==> config.mk <==
export PLATFORM = ihp-sg13g2
export DESIGN_NAME = reg_file_mp_flat
export DESIGN_NICKNAME = d
export VERILOG_FILES = /design/src/rtl/reg_file_pkg.sv /design/src/rtl/reg_file_mp_if.sv /design/src/rtl/reg_file_scoreboard.sv /design/src/rtl/reg_file_mp.sv /design/src/flat_wrapper.sv
export SDC_FILE = /design/constraint.sdc
export NUM_CORES = 2
export LEC_CHECK = 0
export ABC_AREA = 0
export BUFFER_PORTS_ARGS = -buffer_cell sg13g2_buf_2
export CAP_MARGIN = 15
export CORE_ASPECT_RATIO = 1.1
export CORE_MARGIN = 20
export CORE_UTILIZATION = 30
export CTS_CLUSTER_DIAMETER = 120
export DETAILED_ROUTE_END_ITERATION = 10
export PLACE_DENSITY_LB_ADDON = 0.25
export SLEW_MARGIN = 20
export SYNTH_ARGS = -nofsm -noshare
export SYNTH_HDL_FRONTEND = slang
export SYNTH_SLANG_ARGS = --single-unit
==> constraint.sdc <==
create_clock -name clock -period 3.52 [get_ports clock]
set_input_delay 0.352 -clock clock [delete_from_list [all_inputs] [get_ports clock]]
set_output_delay 0.352 -clock clock [all_outputs]
set_load 0.02 [all_outputs]
==> src/rtl/reg_file_pkg.sv <==
// Shared constants and state type for the multi-port integer register file.
package reg_file_pkg;

    localparam int unsigned XLEN_DEF     = 64;
    localparam int unsigned NUM_REGS_DEF = 32;
    localparam int unsigned ZERO_REG     = 0;

    typedef enum logic [0:0] {
        RF_INIT,
        RF_READY
    } rf_state_t;

endpackage

==> src/rtl/reg_file_mp_if.sv <==
// Decode/write-back facing bus of the register file: reads, two retire lanes, issue, ready.
interface reg_file_mp_if
    import reg_file_pkg::*;
#(
    parameter int unsigned XLEN     = XLEN_DEF,
    parameter int unsigned NUM_REGS = NUM_REGS_DEF,
    parameter int unsigned NUM_READ = 2
);
    localparam int unsigned AW = $clog2(NUM_REGS);

    logic [NUM_READ*AW-1:0]   rd_addr;
    logic [NUM_READ*XLEN-1:0] rd_data;
    logic [NUM_READ-1:0]      rd_busy;
    logic                     wb0_en;
    logic [AW-1:0]            wb0_addr;
    logic [XLEN-1:0]          wb0_data;
    logic                     wb1_en;
    logic [AW-1:0]            wb1_addr;
    logic [XLEN-1:0]          wb1_data;
    logic                     issue_en;
    logic [AW-1:0]            issue_addr;
    logic                     ready;

    modport master (
        output rd_addr, wb0_en, wb0_addr, wb0_data, wb1_en, wb1_addr, wb1_data,
               issue_en, issue_addr,
        input  rd_data, rd_busy, ready
    );

    modport slave (
        input  rd_addr, wb0_en, wb0_addr, wb0_data, wb1_en, wb1_addr, wb1_data,
               issue_en, issue_addr,
        output rd_data, rd_busy, ready
    );

endinterface

==> src/rtl/reg_file_scoreboard.sv <==
// Per-register busy bits: issue sets, write-back clears, set beats clear; x0 is never busy.
module reg_file_scoreboard
    import reg_file_pkg::*;
#(
    parameter int unsigned NUM_REGS = NUM_REGS_DEF,
    parameter int unsigned NUM_READ = 2,
    parameter int unsigned AW       = $clog2(NUM_REGS)
) (
    input  logic                   clock,
    input  logic                   reset_n,
    input  logic                   enable,
    input  logic                   set_en,
    input  logic [AW-1:0]          set_addr,
    input  logic                   clr0_en,
    input  logic [AW-1:0]          clr0_addr,
    input  logic                   clr1_en,
    input  logic [AW-1:0]          clr1_addr,
    input  logic [NUM_READ*AW-1:0] rd_addr,
    output logic [NUM_READ-1:0]    rd_busy
);

    logic [NUM_REGS-1:0] busy_q, busy_d;

    always_ff @(posedge clock or negedge reset_n) begin
        if (!reset_n) begin
            busy_q <= '0;
        end else begin
            busy_q <= busy_d;
        end
    end

    always_comb begin
        busy_d = busy_q;
        if (enable) begin
            if (clr0_en) busy_d[clr0_addr] = 1'b0;
            if (clr1_en) busy_d[clr1_addr] = 1'b0;
            // A same-cycle issue means a newer producer is in flight
            if (set_en)  busy_d[set_addr]  = 1'b1;
        end
        busy_d[ZERO_REG] = 1'b0;
    end

    for (genvar k = 0; k < NUM_READ; k++) begin : g_lookup
        assign rd_busy[k] = enable & busy_q[rd_addr[k*AW +: AW]];
    end

endmodule

==> src/rtl/reg_file_mp.sv <==
// Multi-port register file with init sweep and busy scoreboard.
// Define REG_FILE_BYPASS_EN to forward same-cycle write data onto matching read ports.
module reg_file_mp
    import reg_file_pkg::*;
#(
    parameter int unsigned XLEN     = XLEN_DEF,
    parameter int unsigned NUM_REGS = NUM_REGS_DEF,
    parameter int unsigned NUM_READ = 2
) (
    input  logic         clock,
    input  logic         reset_n,
    reg_file_mp_if.slave bus
);

    localparam int unsigned AW = $clog2(NUM_REGS);

    rf_state_t       state_q, state_d;
    logic [AW-1:0]   cnt_q, cnt_d;
    logic            ready;
    logic            wb0_we, wb1_we;
    logic [XLEN-1:0] mem [NUM_REGS];

    always_ff @(posedge clock or negedge reset_n) begin
        if (!reset_n) begin
            state_q <= RF_INIT;
            cnt_q   <= '0;
        end else begin
            state_q <= state_d;
            cnt_q   <= cnt_d;
        end
    end

    always_comb begin
        state_d = state_q;
        cnt_d   = cnt_q;
        unique case (state_q)
            RF_INIT: begin
                cnt_d = cnt_q + AW'(1);
                if (cnt_q == AW'(NUM_REGS - 1)) state_d = RF_READY;
            end
            RF_READY: state_d = RF_READY;
        endcase
    end

    assign ready     = (state_q == RF_READY);
    assign bus.ready = ready;
    assign wb0_we    = ready && bus.wb0_en && (bus.wb0_addr != AW'(ZERO_REG));
    assign wb1_we    = ready && bus.wb1_en && (bus.wb1_addr != AW'(ZERO_REG));

    // Storage has no reset; the sweep zeroes it. wb1 is written last so it wins a collision.
    always_ff @(posedge clock) begin
        if (!ready) begin
            mem[cnt_q] <= '0;
        end else begin
            if (wb0_we) mem[bus.wb0_addr] <= bus.wb0_data;
            if (wb1_we) mem[bus.wb1_addr] <= bus.wb1_data;
        end
    end

    for (genvar k = 0; k < NUM_READ; k++) begin : g_rd
        logic [AW-1:0]   addr;
        logic [XLEN-1:0] data;

        assign addr = bus.rd_addr[k*AW +: AW];

        always_comb begin
            data = mem[addr];
`ifdef REG_FILE_BYPASS_EN
            if (wb0_we && (bus.wb0_addr == addr)) data = bus.wb0_data;
            if (wb1_we && (bus.wb1_addr == addr)) data = bus.wb1_data;
`endif
            if (!ready || (addr == AW'(ZERO_REG))) data = '0;
        end

        assign bus.rd_data[k*XLEN +: XLEN] = data;
    end

    reg_file_scoreboard #(
        .NUM_REGS (NUM_REGS),
        .NUM_READ (NUM_READ),
        .AW       (AW)
    ) u_scoreboard (
        .clock     (clock),
        .reset_n   (reset_n),
        .enable    (ready),
        .set_en    (bus.issue_en),
        .set_addr  (bus.issue_addr),
        .clr0_en   (bus.wb0_en),
        .clr0_addr (bus.wb0_addr),
        .clr1_en   (bus.wb1_en),
        .clr1_addr (bus.wb1_addr),
        .rd_addr   (bus.rd_addr),
        .rd_busy   (bus.rd_busy)
    );

endmodule

==> src/flat_wrapper.sv <==
// flat-port wrapper written by rule: the top's interface ports become plain ports
module reg_file_mp_flat import reg_file_pkg::*;
#(
    parameter int unsigned XLEN     = XLEN_DEF,
    parameter int unsigned NUM_REGS = NUM_REGS_DEF,
    parameter int unsigned NUM_READ = 2
)
  (clock, reset_n, bus_rd_addr, bus_wb0_en, bus_wb0_addr, bus_wb0_data, bus_wb1_en, bus_wb1_addr, bus_wb1_data, bus_issue_en, bus_issue_addr, bus_rd_data, bus_rd_busy, bus_ready);
  reg_file_mp_if #(.XLEN(XLEN), .NUM_REGS(NUM_REGS), .NUM_READ(NUM_READ)) bus_i ();
  input  logic clock;
  input  logic reset_n;
  input wire logic [$bits(bus_i.rd_addr)-1:0] bus_rd_addr;
  input wire logic [$bits(bus_i.wb0_en)-1:0] bus_wb0_en;
  input wire logic [$bits(bus_i.wb0_addr)-1:0] bus_wb0_addr;
  input wire logic [$bits(bus_i.wb0_data)-1:0] bus_wb0_data;
  input wire logic [$bits(bus_i.wb1_en)-1:0] bus_wb1_en;
  input wire logic [$bits(bus_i.wb1_addr)-1:0] bus_wb1_addr;
  input wire logic [$bits(bus_i.wb1_data)-1:0] bus_wb1_data;
  input wire logic [$bits(bus_i.issue_en)-1:0] bus_issue_en;
  input wire logic [$bits(bus_i.issue_addr)-1:0] bus_issue_addr;
  output wire logic [$bits(bus_i.rd_data)-1:0] bus_rd_data;
  output wire logic [$bits(bus_i.rd_busy)-1:0] bus_rd_busy;
  output wire logic [$bits(bus_i.ready)-1:0] bus_ready;
  assign bus_i.rd_addr = bus_rd_addr;
  assign bus_i.wb0_en = bus_wb0_en;
  assign bus_i.wb0_addr = bus_wb0_addr;
  assign bus_i.wb0_data = bus_wb0_data;
  assign bus_i.wb1_en = bus_wb1_en;
  assign bus_i.wb1_addr = bus_wb1_addr;
  assign bus_i.wb1_data = bus_wb1_data;
  assign bus_i.issue_en = bus_issue_en;
  assign bus_i.issue_addr = bus_issue_addr;
  assign bus_rd_data = bus_i.rd_data;
  assign bus_rd_busy = bus_i.rd_busy;
  assign bus_ready = bus_i.ready;
  reg_file_mp #(.XLEN(XLEN), .NUM_REGS(NUM_REGS), .NUM_READ(NUM_READ)) u_core (.clock(clock), .reset_n(reset_n), .bus(bus_i));
endmodule
* After elaboration in Yosys (flattened, before gate mapping)
Memories as Yosys holds them, arrays and structs flattened.
Index checks and enable logic that the tools add are counted.
** Cells by class
- Reduce and logical (&&, ||, !) cells :: 15
- Equality and inequality tests :: 1
- Bitwise operators :: 8
- Add/sub/neg operators :: 1
- Muxes and demuxes :: 29
- Order comparisons :: 8
** Operators with widths (count)
- $mux 64 :: 3
- $mux 32 :: 5
- $and 32x32->32 :: 2
- $not 32->32 :: 2
- $reduce_or 64->1 :: 1
- $or 32x32->32 :: 1
- $lt 5x6->1 const B :: 5
- $demux 1 s5 :: 3
- $ge 5x1->1 const B :: 3
- $mux 1 :: 14
- $bmux 1 s5 :: 2
- $logic_not 5->1 :: 2
- $reduce_bool 5->1 :: 2
- $logic_and 1x1->1 :: 7
- $add 5x1->5 const B :: 1
- $eq 5x5->1 const B :: 1
- $mux 5 :: 1
- $and 1x1->1 :: 2
- $logic_or 1x1->1 :: 2
- $pmux 1 s2 :: 1
- $logic_not 1->1 :: 1
- $not 1->1 :: 1
** Word-level totals
- Register bits after elaboration :: 37
- Memories kept :: 1
- Bits in writable memories :: 2048
- Input bits :: 158
- Word-level logic and storage cells :: 66
- Output and inout port bits :: 131
** Memory list
- u_core.mem :: depth 32, width 64, read ports 2, clocked after memory_dff 0, wr ports 2, RTL line reg_file_mp.sv:21 : logic [XLEN-1:0] mem [NUM_REGS];

* Longest topological paths before layout
- Depth after elaboration :: 13
- Mapped depth :: 12
- Gate-level depth less buffers :: 5

* Cells and area by module
Synthesis repeated with hierarchy kept, for this count alone.
** Second synthesis, totals
- Cells, all modules :: 15950
- Area, all modules :: 276303.5 um^2
** Modules (own cells, without submodules)
- reg_file_mp :: area an instance 272278.5 um^2, seq. area each 100623.0 um^2, times used 1, cells an instance 15709
- reg_file_scoreboard :: area an instance 4025.0 um^2, seq. area each 1518.7 um^2, times used 1, cells an instance 241

* Least setup slack after synthesis
OpenSTA, ideal clock, no wires.
- Path type :: input -> output
- Start point :: input bus_rd_addr[2]
- End point :: output bus_rd_data[33]
- Path slack :: 1723 ps
- Path buffers :: 4
- Stages on the path :: 7
- Data arrival time :: 1445 ps
- Cells stage by stage :: buf_2 buf_4 buf_4 buf_2 mux4_1 a22oi_1 a221oi_1
** Between the ends
- Word-level cells in the longest chain between the ends :: 3
- Elaborated cells on any way between the ends :: 4
- Those cells by class :: mux (1); reduce/logical (2); memory (1)
** RTL lines
- start: declaration :: RTL line flat_wrapper.sv:12 : input wire logic [$bits(bus_i.rd_addr)-1:0] bus_rd_addr;
- parallel branches: the longest is 2 deep, another holds $mem_v2 32x64
- $mux 64 * :: RTL line reg_file_mp.sv:72 : if (!ready || (addr == AW'(ZERO_REG))) data = '0;
- end: declaration :: RTL line flat_wrapper.sv:21 : output wire logic [$bits(bus_i.rd_data)-1:0] bus_rd_data;
Every way passes the cells marked *.

* Final worst setup path
- Start point :: input bus_rd_addr[1]
- End point :: output bus_rd_data[53]
Same word-level chain as after synthesis.

==> summary.md <==
| Metric | Value |
|---|---|
| Status | `finished, violations left` |
| Failing checks | `max-fanout violations` |
| Worst reg2reg path startpoint | `u_core.bus.ready` |
| Pwr dens | `250 mW/mm^2` |
| Post-Syn Area per Cell | `19.6 sq um` |
| Number of synthesized register bits | `2085` |
| Worst Setup EP | `bus_rd_data[53]` |
| Final Slew Violations | `0` |
| WS Path Type | `primary input to output port` |
| Sum Neg Setup Slack | `0 ns` |
| Max IR drop VDD | `12.2 mV` |
| CP Launch Type | `primary input` |
| Post-DP HPWL | `779000 um` |
| Total routed wirelength | `975000 um` |
| # setup viols final | `0` |
| Final hold slack | `0.246 ns` |
| FMAX | `322 MHz` |
| Worst-path clk slew | `0.02 ns` |
| CP arrival | `2.75 ns` |
| Antenna violation net count after detailed routing | `0` |
| CTS Buf Count | `332` |
| Share of cells above drive strength 1 | `0.0865` |
| First-pass GRT wire length | `1270000 um` |
| Post-synth cell types | `38` |
| N_taps | `0` |
| Clk sink count | `2085` |
| Initial core utilization | `0.302` |
| Pin count of the biggest net entering global routing | `17` |
| Max clock buf depth | `4` |
| Yosys warnings | `1` |
| CP endpoint kind | `output port` |
| Detailed Route Iter0 Violations | `12400` |
| Primary FF master, synth | `dfrbpq_1` |
| Vias in the first global route | `117000` |
| Die Ht | `997 um` |
| Final Non-Filler Cells | `16200` |
| Hold Crit Class | `primary input to flip-flop` |
| H-tree levels | `6` |
| Most common cell after layout, fill and taps aside | `dfrbpq_1` |
| Skew final | `0.0230 ns` |
| Dpl cell area | `0.265 sq mm` |
| 1st-pass router iterations | `6` |
| Pins over their fanout limit | `8` |
| Design Area, Final | `0.284 sq mm` |
| I/O pin total | `289` |
| Sequential share of the synthesized area | `0.409` |
| Core area | `0.828 sq mm` |
| Post-place setup slack | `0.0438 ns` |
| Worst endpoint required time | `3.17 ns` |
| Via density per instance | `7.63` |
| Most frequent cells in the layout | `dfrbpq_1, tiehi, buf_1, mux2_1, o21ai_1` |
| Switching Fraction | `0.210` |
| Dpl cells | `15700` |
| Final worst-path cycle share | `0.881` |
| Crit-path max cell delay | `0.60 ns` |
| GP Congestion | `0.547` |
| FP Rows | `252` |
| CTS Root Cell | `buf_16` |
| Reg power frac | `0.526` |
| Final Critical Period | `3.10 ns` |
| Cells after Synth | `12800` |
| Total gr overflow | `0` |
| Int Pwr | `56.0 mW` |
| Critical path, cell by cell | `buf_2 > nor2b_2 > nor2b_1 > buf_1 > a221oi_1 > a221oi_1 > buf_1 > buf_2` |
| Total Routing Usage GR | `0.132` |
| Worst Setup SP | `bus_rd_addr[1]` |
| Slew HR | `0.560` |
| Wire length per cell | `60.1 um` |
| Area growth syn-to-layout | `13.6%` |
| Reg2Reg Depth | `8` |
| Flop-to-flop setup slack | `0.53 ns` |
| CTS tree | `done` |
| Slowest-stage cell, CP | `a221oi_1` |
| Port buffer count | `288` |
| RSZ-0062 raised after global routing | `false` |
| DR DRC count | `0` |
| Crit Path Max Fanout | `7` |
| Lkg Pwr | `35600 nW` |
| Die ar. | `0.908 sq mm` |
| Psw | `14.9 mW` |
| Initial antenna violation count | `62` |
| Comb pwr share | `0.124` |
| Filler cell count | `52800` |
| Clk Latency, worst-skew pair | `0.53 ns` |
| FF-to-FF End | `u_core.mem[13][25]` |
| Worst Tran Pin Value | `1.10 ns` |
| Fin nets | `16300` |
| Max Cap Violations | `0` |
| Mapped Area | `0.250 sq mm` |
| Clock power share | `0.350` |
| Die W | `910 um` |
| Final worst slack | `0.418 ns` |
| Routed vias | `124000` |
| Post-layout util | `0.343` |
| Final Power | `71.0 mW` |
| Final Hold Vio Count | `0` |
synth_stat cells (216+ instances only):
cell	number	share of area
dfrbpq_1	2085	0.41
mux2_1	1835	0.13
o21ai_1	1288	0.047
nand2_1	943	0.027
a22oi_1	933	0.041
mux4_1	861	0.13
a21oi_1	797	0.029
buf_2	680	0.025
buf_1	520	0.015
buf_4	456	0.026
a221oi_1	449	0.026
nand3_1	367	0.013
nor2_1	305	0.0089
buf_8	253	0.024
inv_1	216	0.0047
sequential cells by signal (all words and copies together), names as in the netlist:
register and count:
u_core.bus.ready 1, u_core.cnt_q 5, u_core.mem 2048, u_core.u_scoreboard.busy_q 31
timing repair:
action                     4_1_cts  5_1_grt
setup buffers                    3        0
hold endpoints to repair       356        3
gates cloned                     0        0
pin swaps                        0        1
gates resized for setup          0        1
setup endpoints to repair        2        1
hold buffers                    79        3
power by group through the flow:
stage | Combinational (mW) | Clock [mW] | Sequential [mW]
3_5_place_dp | 8.54 | 0 | 37.6
3_3_place_gp | 8.55 | 0 | 37.5
5_1_grt | 9.39 | 25.4 | 37.6
4_1_cts | 8.66 | 24.5 | 37.3
6_report | 8.80 | 24.8 | 37.4
2_1_floorplan | 6.27 | 0 | 36.8
area by class of cell:
class / instances / area (sq um) / area share
Multi-Input combinational cell: 8520 / 122000 / 0.430
Clock inverter: 4 / 38.1 / 0.000134
Clock buffer: 390 / 17700 / 0.0623
Tie cell: 2048 / 14900 / 0.0524
Timing Repair Buffer: 2938 / 25700 / 0.0906
Sequential cell: 2085 / 102000 / 0.360
Antenna cell: 16 / 87.1 / 0.000307
Inverter: 217 / 1180 / 0.00417
critical path: cells and delay by family:
kind / cells / cell delay [ns]
compound gates: 2 / 0.86
buf+inv: 4 / 0.93
simple gates: 2 / 0.55
metal layers:
layer   track usage  vias to the layer above  wire length (um)
Metal1            -                    55100                 -
Metal2        0.288                    61100            427000
Metal3        0.227                     7069            461000
Metal4       0.0154                      414             82000
Metal5      0.00116                        -              5380
kinds of logic after synthesis:
group,Yosys count,synth area share
AOI/OAI and AO/OA,3573,0.148
muxes,2696,0.264
and+or+nand+nor,2246,0.0759
buffers and inverters,2170,0.103
DFF,2085,0.409
xor gates and xnor gates,5,0.000290
other,1,0.0000290
worst min path at each step:
stage	from	to	slack, ns	cells past startpoint
finish	bus_wb0_addr[1]	u_core.u_scoreboard.busy_q[3]	0.25	4
floorplan	u_core.mem[0][63]	u_core.mem[0][63]	0.26	1
detailed placement	u_core.mem[0][41]	u_core.mem[0][41]	0.28	1
global route	bus_wb0_data[17]	u_core.mem[21][17]	0.004	5
global placement	u_core.mem[0][5]	u_core.mem[0][5]	0.27	1
CTS	bus_wb0_data[51]	u_core.mem[21][51]	0.02	5
Power figures use the tool's default switching activity.
